**src/rtl/pc_redirect_ctrl_if.sv**
```systemverilog
// PC-redirect control bus: pipeline/interrupt inputs and PC-register control outputs.
interface pc_redirect_ctrl_if;
  logic [15:0] arch_pc;
  logic        br_valid;
  logic [15:0] br_target;
  logic        nmi;
  logic        int_req;
  logic        ei;
  logic        di;
  logic        retn;
  logic        fetch_stall;
  logic        pc_update;
  logic [15:0] target_pc;
  logic        pipe_stall;
  logic        flush;
  logic        int_ack;
  logic        int_is_nmi;
  logic [15:0] ret_pc;
  logic        iff1;
  logic        iff2;

  modport slave (
    input  arch_pc, br_valid, br_target, nmi, int_req, ei, di, retn, fetch_stall,
    output pc_update, target_pc, pipe_stall, flush, int_ack, int_is_nmi, ret_pc, iff1, iff2
  );

  modport master (
    output arch_pc, br_valid, br_target, nmi, int_req, ei, di, retn, fetch_stall,
    input  pc_update, target_pc, pipe_stall, flush, int_ack, int_is_nmi, ret_pc, iff1, iff2
  );
endinterface

```
**src/rtl/pc_redirect_ctrl.sv**
```systemverilog
// Sequences branch redirects and NMI/IM1 interrupt entry for the PC register,
// owning IFF1/IFF2 and capturing the return PC.
module pc_redirect_ctrl #(
  parameter logic [15:0] NMI_VEC      = 16'h0066,
  parameter logic [15:0] INT_VEC      = 16'h0038,
  parameter int unsigned DRAIN_CYCLES = 3
) (
  input logic               clk_i,
  input logic               rst_i,
  pc_redirect_ctrl_if.slave bus
);

  localparam int unsigned CNT_W = 3;

  typedef enum logic [1:0] {IDLE, DRAIN, VECTOR} state_e;

  state_e           state_q, state_d;
  logic [CNT_W-1:0] cnt_q, cnt_d;
  logic             kind_q, kind_d;
  logic             nmi_d_q;
  logic             nmi_pend_q, nmi_pend_d;
  logic             ei_block_q;
  logic [15:0]      ret_pc_q, ret_pc_d;
  logic             iff1_q, iff1_d;
  logic             iff2_q, iff2_d;

  logic nmi_edge, nmi_req, int_take, accept, vec_go;

  // An edge in the accept cycle counts as pending so NMI keeps priority over INT.
  assign nmi_edge = bus.nmi & ~nmi_d_q;
  assign nmi_req  = nmi_pend_q | nmi_edge;
  assign int_take = bus.int_req & iff1_q & ~ei_block_q & ~bus.ei & ~bus.di;
  assign accept   = (state_q == IDLE) & (nmi_req | int_take) & ~bus.fetch_stall;
  assign vec_go   = (state_q == VECTOR) & ~bus.fetch_stall;

  // Zero-latency PC-register controls, forced low while reset is held.
  always_comb begin
    bus.pc_update  = 1'b0;
    bus.target_pc  = 16'h0000;
    bus.pipe_stall = 1'b0;
    bus.flush      = 1'b0;
    bus.int_ack    = 1'b0;
    bus.int_is_nmi = 1'b0;
    if (!rst_i) begin
      unique case (state_q)
        IDLE: begin
          bus.pc_update  = bus.br_valid;
          bus.target_pc  = bus.br_valid ? bus.br_target : 16'h0000;
          bus.pipe_stall = bus.fetch_stall;
        end
        DRAIN: begin
          bus.pipe_stall = 1'b1;
          bus.pc_update  = bus.br_valid;
          bus.target_pc  = bus.br_valid ? bus.br_target : 16'h0000;
        end
        VECTOR: begin
          bus.pc_update  = 1'b1;
          bus.target_pc  = kind_q ? NMI_VEC : INT_VEC;
          bus.pipe_stall = bus.fetch_stall;
          bus.flush      = ~bus.fetch_stall;
          bus.int_ack    = ~bus.fetch_stall;
          bus.int_is_nmi = ~bus.fetch_stall & kind_q;
        end
        default: ;
      endcase
    end
  end

  // Next-state logic.
  always_comb begin
    state_d    = state_q;
    cnt_d      = cnt_q;
    kind_d     = kind_q;
    ret_pc_d   = ret_pc_q;
    nmi_pend_d = nmi_pend_q | nmi_edge;
    iff1_d     = iff1_q;
    iff2_d     = iff2_q;

    if (bus.retn) iff1_d = iff2_q;
    if (bus.ei) begin
      iff1_d = 1'b1;
      iff2_d = 1'b1;
    end
    if (bus.di) begin
      iff1_d = 1'b0;
      iff2_d = 1'b0;
    end

    unique case (state_q)
      IDLE: begin
        if (accept) begin
          kind_d   = nmi_req;
          ret_pc_d = bus.br_valid ? bus.br_target : bus.arch_pc;
          cnt_d    = CNT_W'(DRAIN_CYCLES - 1);
          state_d  = DRAIN;
        end
      end
      DRAIN: begin
        if (bus.br_valid) ret_pc_d = bus.br_target;
        if (cnt_q == '0) state_d = VECTOR;
        else             cnt_d   = cnt_q - CNT_W'(1);
      end
      VECTOR: begin
        if (vec_go) begin
          if (kind_q) begin
            iff2_d     = iff1_q;
            iff1_d     = 1'b0;
            nmi_pend_d = nmi_edge;
          end else begin
            iff1_d = 1'b0;
            iff2_d = 1'b0;
          end
          state_d = IDLE;
        end
      end
      default: state_d = IDLE;
    endcase
  end

  always_ff @(posedge clk_i or posedge rst_i) begin
    if (rst_i) begin
      state_q    <= IDLE;
      cnt_q      <= '0;
      kind_q     <= 1'b0;
      nmi_d_q    <= 1'b0;
      nmi_pend_q <= 1'b0;
      ei_block_q <= 1'b0;
      ret_pc_q   <= 16'h0000;
      iff1_q     <= 1'b0;
      iff2_q     <= 1'b0;
    end else begin
      state_q    <= state_d;
      cnt_q      <= cnt_d;
      kind_q     <= kind_d;
      nmi_d_q    <= bus.nmi;
      nmi_pend_q <= nmi_pend_d;
      ei_block_q <= bus.ei;
      ret_pc_q   <= ret_pc_d;
      iff1_q     <= iff1_d;
      iff2_q     <= iff2_d;
    end
  end

  assign bus.ret_pc = ret_pc_q;
  assign bus.iff1   = iff1_q;
  assign bus.iff2   = iff2_q;

endmodule

```
**src/flat_wrapper.sv**
```systemverilog
// flat-port wrapper written by rule: the top's interface ports become plain ports
module pc_redirect_ctrl_flat 
#(
  parameter logic [15:0] NMI_VEC      = 16'h0066,
  parameter logic [15:0] INT_VEC      = 16'h0038,
  parameter int unsigned DRAIN_CYCLES = 3
)
  (clk_i, rst_i, bus_arch_pc, bus_br_valid, bus_br_target, bus_nmi, bus_int_req, bus_ei, bus_di, bus_retn, bus_fetch_stall, bus_pc_update, bus_target_pc, bus_pipe_stall, bus_flush, bus_int_ack, bus_int_is_nmi, bus_ret_pc, bus_iff1, bus_iff2);
  pc_redirect_ctrl_if bus_i ();
  input logic clk_i;
  input logic rst_i;
  input wire logic [$bits(bus_i.arch_pc)-1:0] bus_arch_pc;
  input wire logic [$bits(bus_i.br_valid)-1:0] bus_br_valid;
  input wire logic [$bits(bus_i.br_target)-1:0] bus_br_target;
  input wire logic [$bits(bus_i.nmi)-1:0] bus_nmi;
  input wire logic [$bits(bus_i.int_req)-1:0] bus_int_req;
  input wire logic [$bits(bus_i.ei)-1:0] bus_ei;
  input wire logic [$bits(bus_i.di)-1:0] bus_di;
  input wire logic [$bits(bus_i.retn)-1:0] bus_retn;
  input wire logic [$bits(bus_i.fetch_stall)-1:0] bus_fetch_stall;
  output wire logic [$bits(bus_i.pc_update)-1:0] bus_pc_update;
  output wire logic [$bits(bus_i.target_pc)-1:0] bus_target_pc;
  output wire logic [$bits(bus_i.pipe_stall)-1:0] bus_pipe_stall;
  output wire logic [$bits(bus_i.flush)-1:0] bus_flush;
  output wire logic [$bits(bus_i.int_ack)-1:0] bus_int_ack;
  output wire logic [$bits(bus_i.int_is_nmi)-1:0] bus_int_is_nmi;
  output wire logic [$bits(bus_i.ret_pc)-1:0] bus_ret_pc;
  output wire logic [$bits(bus_i.iff1)-1:0] bus_iff1;
  output wire logic [$bits(bus_i.iff2)-1:0] bus_iff2;
  assign bus_i.arch_pc = bus_arch_pc;
  assign bus_i.br_valid = bus_br_valid;
  assign bus_i.br_target = bus_br_target;
  assign bus_i.nmi = bus_nmi;
  assign bus_i.int_req = bus_int_req;
  assign bus_i.ei = bus_ei;
  assign bus_i.di = bus_di;
  assign bus_i.retn = bus_retn;
  assign bus_i.fetch_stall = bus_fetch_stall;
  assign bus_pc_update = bus_i.pc_update;
  assign bus_target_pc = bus_i.target_pc;
  assign bus_pipe_stall = bus_i.pipe_stall;
  assign bus_flush = bus_i.flush;
  assign bus_int_ack = bus_i.int_ack;
  assign bus_int_is_nmi = bus_i.int_is_nmi;
  assign bus_ret_pc = bus_i.ret_pc;
  assign bus_iff1 = bus_i.iff1;
  assign bus_iff2 = bus_i.iff2;
  pc_redirect_ctrl #(.NMI_VEC(NMI_VEC), .INT_VEC(INT_VEC), .DRAIN_CYCLES(DRAIN_CYCLES)) u_core (.clk_i(clk_i), .rst_i(rst_i), .bus(bus_i));
endmodule
```
**config.mk**
```make
export PLATFORM = ihp-sg13g2
export DESIGN_NAME = pc_redirect_ctrl_flat
export DESIGN_NICKNAME = d
export VERILOG_FILES = /design/src/rtl/pc_redirect_ctrl_if.sv /design/src/rtl/pc_redirect_ctrl.sv /design/src/flat_wrapper.sv
export SDC_FILE = /design/constraint.sdc
export NUM_CORES = 1
export LEC_CHECK = 0
export BUFFER_PORTS_ARGS = -buffer_cell sg13g2_buf_2
export CELL_PAD_IN_SITES_DETAIL_PLACEMENT = 1
export CELL_PAD_IN_SITES_GLOBAL_PLACEMENT = 2
export CORE_MARGIN = 20
export CORE_UTILIZATION = 28
export CTS_BUF_LIST = sg13g2_buf_8
export DETAILED_ROUTE_END_ITERATION = 10
export HOLD_SLACK_MARGIN = 0.05
export PLACE_DENSITY = 0.87
export SLEW_MARGIN = 20
export SYNTH_ARGS = -nofsm -noshare
export SYNTH_HDL_FRONTEND = slang
export SYNTH_SLANG_ARGS = --single-unit
```
**constraint.sdc**
```tcl
create_clock -name clk_i -period 0.98 [get_ports clk_i]
set_input_delay 0.098 -clock clk_i [delete_from_list [all_inputs] [get_ports clk_i]]
set_output_delay 0.098 -clock clk_i [all_outputs]
set_load 0.05 [all_outputs]
```
======== Word level (Yosys, flattened, before mapping) ========
Index checks and enable logic that the tools add are counted.
cells by class
  $add $sub $neg .......................... 1
  equality and inequality tests ........... 7
  muxes and demuxes ....................... 36
  bitwise operators ....................... 16
  reduce and logical (&&, ||, !) cells .... 9
operator list
  operator                                                count
  2-to-1 mux 16 bit                                       5
  one-hot mux 16 bit (2 select lines)                     2
  2-to-1 mux 1 bit                                        19
  AND 1 bit                                               9
  AND reduction 3 bit                                     3
  2-to-1 mux 7 bit                                        1
  2-to-1 mux 2 bit                                        3
  2-to-1 mux 3 bit                                        2
  inequality test 2 x 1 -> 1 bit (second input constant)  3
  one-hot mux 2 bit (3 select lines)                      1
  one-hot mux 3 bit (2 select lines)                      1
  NOT 1 bit                                               5
  inequality test 2 bit (second input constant)           2
  one-hot mux 1 bit (2 select lines)                      2
  OR reduction 2 bit                                      2
  zero test 3 bit                                         1
  subtractor 3 x 1 -> 3 bit (second input constant)       1
  equality test 2 x 1 -> 1 bit (second input constant)    1
  equality test 2 bit (second input constant)             1
  zero test 2 bit                                         1
  bitwise OR 1 bit                                        2
  AND reduction 2 bit                                     1
  nonzero test 2 bit                                      1
word-level totals
  register bits ........................... 27
  input port bits ......................... 41
  output and inout bits ................... 39
  word-level logic and storage cells ...... 78

======== Depth between registers and ports, before layout ========
Gate-level depths: netlist of run 1.
  word-level depth ........................ 9
  depth in mapped cells ................... 6
  depth with buffers taken out ............ 4

======== Worst setup path before layout of run 1 ========
OpenSTA, ideal clock, no wires.
  path type ............................... register to output
  start ................................... reg u_core.state_q[1]
  end ..................................... out bus_int_ack
  data arrival time ....................... 1.222 ns
  required time ........................... 0.882 ns
  path slack .............................. -0.340 ns
  cell stages (with the launch flop) ...... 4
  buffers on the path ..................... 1
  cells stage by stage .................... dfrbpq_1 -> nand2b_1 -> nor3_1 -> buf_1
between the ends
  cells in the longest elaborated chain, start to end .. 3
RTL lines
  element                         line                     source
  start: declaration              pc_redirect_ctrl.sv:17   state_e state_q, state_d;
  start signal: assignment        pc_redirect_ctrl.sv:132  state_q <= state_d;
  equality test 2 bit             n/a
  2-to-1 mux 1 bit (2 in series)  n/a
  end: declaration                flat_wrapper.sv:25       output wire logic [$bits(bus_i.int_ack)-1:0] bus_int_ack;
Every way passes these cells.

======== Worst setup path after layout of run 1 ========
  start ................................... reg u_core.state_q[1]
  end ..................................... out bus_target_pc[1]
between the ends
  cells in the longest elaborated chain, start to end .. 4
  elaborated cells on any way between the ends .. 6
  those cells by class .................... 2 x eq/ne; 2 x mux; 2 x reduce/logical
RTL lines
  element                                                          line                    source
  equality test 2 x 1 -> 1 bit or zero test 2 bit (tied branches)  pc_redirect_ctrl.sv:45  unique case (state_q)
  OR reduction 2 bit (no line)                                     n/a
  one-hot mux 16 bit (2 select lines) (*)                          pc_redirect_ctrl.sv:45
  2-to-1 mux 16 bit (*)                                            pc_redirect_ctrl.sv:44  if (!rst_i) begin
  end: declaration                                                 flat_wrapper.sv:22      output wire logic [$bits(bus_i.target_pc)-1:0] bus_target_pc;
Mark *: on every way between the ends. The rest lies on a longest branch, timed or not.

==> results.toml, run 1 <==
[outcome]
status = "finished, violations left"
violations = "setup timing"

[pwr]
fin_total_pwr_mw = 5.95
leakage_nw = 329
p_per_area_nw_per_um2 = 1420
irDropWorstVdd_mv = 6.75

[logic_synthesis]
syn_inst = 132
ys_types = 26
ys_seq_area_share_pct = 50.0
syn_avg_cell_area_sq_um = 20.1
ys_warn_count = 1
ys_top_cells_by_area = "dfrbpq_1, mux2_1, mux2_2, and2_1, nor2b_1"
synth_seq_cells = 27
syn_nets = 173
yosys.area.top_type = "dfrbpq_1"
synth_top_area_share_pct = 50.0
synth_area_sq_um = 2650

[place]
dp_slack_ns = -0.0971
dpl.hpwl_um = 5850
gp_congestion = 0.568
dpl.cell_count = 232
numPortBuffers = 79

[sta]
max-slew-margin-rel_pct = 92.4
setup_slack_ns = -0.119
clock_skew_ns = 0.00559
setup_violations = 37
tightest_slew_ns = 0.190
min_period_over_period_pct = 112
drv_slew = 0
finalHoldWorstSlack_ns = 0.0674
min_period_ns = 1.10
fmax_mhz = 910
rsz0062_at_grt = "yes"
hold_violations = 0
drv_fanout = 0

[routing]
via_per_inst = 5.35
drt-initial-drc-count = 77
vias = 1342
routed_wl_um = 7650
drc = 0
wl_per_cell_um = 30.5
ant_nets = 0
dr.pass1.iters = 4

[grt]
antenna_found_initial = 0
grt_max_degree = 9
top_usage_layer = "Metal2"
grt_pass1_wl_um = 10900
globalRoutemetal2Util_pct = 14.3
gr-usage-metal3_pct = 7.91
grtUsagemetal4_pct = 0
track_usage_pct = 5.35
grt.overflow.total = 0
grt_pass1_vias = 1475

[floorplan]
io-pin-count = 80
fp.dieW_um = 137
taps = 0
die_h_um = 137
initial_core_util_pct = 28.9
core_sq_um = 9160
rows = 25
die_area_sq_um = 18800

[final_layout]
syn2layout_area_growth_pct = 58.5
fin_cells = 251
fillers = 612
finalNetCount = 291
drive_above_1_share_pct = 50.6
post-route-util_pct = 45.8
antenna_cells = 0

[critical_path]
cp.required_ns = 0.88
cpMostUsedCell = "buf_8"
cp_slowest_cell = "dfrbpq_2"
rrSetupSlack_ns = -0.10
cp-start-kind = "flip-flop"
cpPeakStageDelay_ns = 0.20
crit_start = "u_core.state_q[1]"
worst-path-max-fanout = 4
r2r_start = "u_core.state_q[1]"
cp-endpoint = "bus_target_pc[1]"
end_kind = "output pin"
arrival_ns = 1.00
reg2regPathDepth = 7
path_class = "reg2out"
r2r_end = "u_core.bus.ret_pc[9]"
path_cells = "buf_8 -> nand2b_2 -> nor2_2 -> buf_8 -> buf_8 -> a21o_1 -> buf_8"

[clock_network]
cts_tree = "built"
clkLatencyLatePin_ns = 0.15
ctsLongestPathBuffers = 2
clk_pin_slew_ns = 0.03
cts_root_buf = "buf_8"
htree_levels = 2
clock_sinks = 27
tritoncts.num_buffers = 5

[job]
cap_viol_max_count = 0

[hold_path]
min-delay-start = "bus_ei"
hp-class = "in2reg"
state kept, by name (all words and copies together) (netlist names):
name	flops
u_core.bus.iff1	1
u_core.bus.iff2	1
u_core.bus.ret_pc	16
u_core.cnt_q	3
u_core.ei_block_q	1
u_core.kind_q	1
u_core.nmi_d_q	1
u_core.nmi_pend_q	1
u_core.state_q	2
stage by stage:
stage          instance area (sq um)  setup TNS [ns]
5_1_grt                         4190           -5.30
6_report                        4190           -3.30
2_1_floorplan                   2660           -1.20
3_3_place_gp                    3550        -0.00498
4_1_cts                         4080           -2.44
3_5_place_dp                    3550           -1.29
worst min-delay path by stage:
stage,to,slack [ns],depth (start not counted)
2_1_floorplan,u_core.ei_block_q,0.13,0
5_1_grt,u_core.ei_block_q,0.06,1
4_1_cts,u_core.ei_block_q,0.06,1
3_5_place_dp,u_core.nmi_d_q,0.20,1
6_report,u_core.ei_block_q,0.07,1
3_3_place_gp,u_core.nmi_d_q,0.20,1
where the power goes:
group          internal [mW]  total, mW  switching, mW
sequential              2.12       2.29          0.172
combinational           1.44       3.00           1.56
clock                  0.386      0.655          0.268
total                   3.95       5.95           2.00
cell usage after synthesis, drive strengths merged:
| cell type | n |
|---|---|
| mux2 | 33 |
| dfrbpq | 27 |
| and2 | 11 |
| nor2 | 7 |
| nor2b | 7 |
| nand2 | 6 |
| a21oi | 5 |
| buf | 5 |
| nand2b | 5 |
| a21o | 4 |
| inv | 4 |
| nor3 | 4 |
| o21ai | 4 |
| a22oi | 2 |
| and3 | 2 |
| nand3 | 2 |
| nand4 | 2 |
| or3 | 1 |
| xor2 | 1 |
what timing repair did:
| item | CTS | global route |
|---|---|---|
| resized for setup | 52 | 16 |
| gates cloned | 0 | 0 |
| hold buffers | 1 | 0 |
| hold endpoints to repair | 1 | 0 |
| setup buffers | 10 | 3 |
| endpoints found under the setup margin | 37 | 42 |
| pin swaps | 18 | 8 |
critical path, delay by kind of cell, from the launching register on:
kind	cells	cell delay, ns
and+or+nand+nor	2	0.20
AOI/OAI and AO/OA	1	0.12
DFF	1	0.20
buffers and inverters	4	0.34
layout by cell type (no fill, tap or decap), types with 5 or more instances in the layout:
master,n
and2_1,9
dfrbpq_1,24
mux2_2,6
inv_1,5
buf_1,21
buf_2,64
mux2_1,27
nor2b_1,5
nor2_2,6
nand2_1,6
buf_8,30
layer usage:
layer	wire (um)	up-vias
Metal1	-	718
Metal2	4480	622
Metal3	3150	2
Metal4	15	0
Metal5	0	-
cell type report:
| cell class | instances | area [sq um] | share of cell area [%] |
|---|---|---|---|
| clock inverter | 3 | 16.3 | 0.389 |
| inverter | 4 | 25.4 | 0.606 |
| sequential | 27 | 1330 | 31.7 |
| multi-input combinational | 96 | 1260 | 30.1 |
| clock buffer | 5 | 118 | 2.81 |
| timing repair buffer | 116 | 1440 | 34.4 |
kinds of logic after synthesis:
kind of cell    synth area share (%)
flops                           50.0
simple gates                    16.3
compound gates                  5.82
mux                             23.0
xor+xnor                       0.548
buf+inv                         4.32
No activity file was read; power rests on OpenSTA's default activity.
==> run 2, diff against run 1 <==
Settings changed: SKIP_CTS_REPAIR_TIMING from default to 1.
==> run 2 against run 1 <==
- the run still ends with setup timing unresolved
- highest routed layer unchanged
- largest cell class unchanged
- design area shrank 2.2%
- critical endpoint unchanged
- sequential share of layout area rose by 0.71 points
- register-to-register slack improved by 0.03 ns
- flip-flop and latch count is the same
==> results.toml, run 2 (synthesized netlist as in run 1, its figures left out) <==
[clock_network]
ctsLongestPathBuffers = 2
clkLatencyLatePin_ns = 0.15
cts_tree = "built"
clk_pin_slew_ns = 0.03
htree_levels = 2
clock_sinks = 27
tritoncts.num_buffers = 5
cts_root_buf = "buf_8"

[sta]
setup_violations = 36
drv_slew = 0
drv_fanout = 0
clock_skew_ns = 0.00716
fmax_mhz = 891
min_period_over_period_pct = 115
tightest_slew_ns = 0.186
max-slew-margin-rel_pct = 92.6
setup_slack_ns = -0.143
hold_violations = 0
min_period_ns = 1.12
rsz0062_at_grt = "yes"

[routing]
wl_metal2_um = 4230
via_per_inst = 5.26
routed_wl_um = 7350
highest_layer = "Metal4"
vias = 1310
wl_metal4_um = 51
drc = 0
wl_metal3_um = 3070
ant_nets = 0
dr.pass1.iters = 4
wl_per_cell_um = 29.5
drt-initial-drc-count = 64

[final_layout]
antenna_cells = 0
largest_reg_flops = 16
layout_commonest_cell = "buf_2"
fin_cells = 249
finalNetCount = 289
mostFrequentLayoutCells = "buf_2, buf_8, mux2_1"
syn2layout_area_growth_pct = 55.0
drive_above_1_share_pct = 50.6

[pwr]
power.internal_mw = 3.88
fin_total_pwr_mw = 5.84
irDropWorstVdd_mv = 7.71
power.clock.fraction_pct = 11.3
p_per_area_nw_per_um2 = 1420
combPwrFrac_pct = 49.5
p_sw_mw = 1.96
p_sw_share_pct = 33.6
power_frac_seq_pct = 39.2
leakage_nw = 333

[floorplan]
core_sq_um = 9160
io-pin-count = 80
taps = 0
initial_core_util_pct = 28.9
rows = 25
fp.dieW_um = 137
die_area_sq_um = 18800
die_h_um = 137

[critical_path]
rrSetupSlack_ns = -0.07
path_class = "reg2out"
cp.required_ns = 0.88
end_kind = "output pin"
crit_start = "u_core.state_q[1]"
r2r_start = "u_core.state_q[1]"
worst-path-max-fanout = 5
cp-start-kind = "flip-flop"
arrival_ns = 1.02

[job]
cap_viol_max_count = 0

[outcome]
violations = "setup timing"
status = "finished, violations left"

[grt]
grt_max_degree = 9
antenna_found_initial = 0
grt_pass1_vias = 1418
grt_pass1_wl_um = 10200
track_usage_pct = 5.01
grt.overflow.total = 0

[place]
dpl.hpwl_um = 5850
dpl.cell_count = 232
numPortBuffers = 79
gp_congestion = 0.568

[hold_path]
hp-class = "in2reg"
min-delay-start = "bus_ei"
==> run 2: cell count changes in the layout (fill, tap and decap cells not counted), moves of 2 or more <==
cell,before,now
nand2b_2,2,0
buf_1,21,18
nand2b_1,3,5
buf_2,64,69
buf_8,30,28
==> run 2: worst paths after layout <==
check,end,cells after the start
hold reg to reg,u_core.cnt_q[2],1
max in group asynchronous,u_core.nmi_d_q,4
setup reg to reg,u_core.bus.ret_pc[9],7
setup / recovery,bus_target_pc[1],7
hold / removal,u_core.ei_block_q,1
min in group asynchronous,u_core.kind_q,2
==> run 2: power groups by stage <==
stage / Clock, mW / Combinational [mW] / Sequential [mW]
finish: 0.659 / 2.89 / 2.29
global route: 0.713 / 3.04 / 2.33
CTS: 0.666 / 2.62 / 2.29
detailed placement: 0 / 2.61 / 2.30
global placement: 0 / 2.56 / 2.29
floorplan: 0 / 1.34 / 2.84
==> run 2: worst max-delay path, cell delays in order, from the launching register on <==
cell	delay (ns)
dfrbpq_2	0.20
buf_8	0.08
nand2b_1	0.09
nor2_1	0.07
buf_2	0.11
buf_2	0.09
a21o_1	0.13
buf_8	0.10
==> run 2: layer usage <==
| layer | up-vias | global-route usage (%) |
|---|---|---|
| Metal1 | 712 | - |
| Metal2 | 587 | 12.8 |
| Metal4 | 0 | 0 |
| Metal5 | - | 0 |
| Metal3 | 11 | 7.82 |
==> run 2: cell type report <==
class / instances / area [sq um]
Clock buffer: 5 / 118
Fill cell: 615 / 5060
Timing Repair Buffer: 114 / 1360
Sequential cell: 27 / 1330
Multi-Input combinational cell: 96 / 1260
Clock inverter: 3 / 16.3
Inverter: 4 / 25.4
==> run 2: through the flow <==
step	hold slack [ns]	TNS (ns)	setup WS, ns	util, %	area [sq um]
after floorplan	0.130	-1.20	-0.0881	-	2660
final	0.0756	-2.69	-0.143	44.8	4100
after global placement	0.197	-0.00498	-0.00128	38.7	3550
after detailed placement	0.198	-1.29	-0.0971	38.7	3550
after global routing	0.0647	-5.15	-0.207	44.8	4100
after CTS	0.0409	-4.07	-0.167	40.2	3680
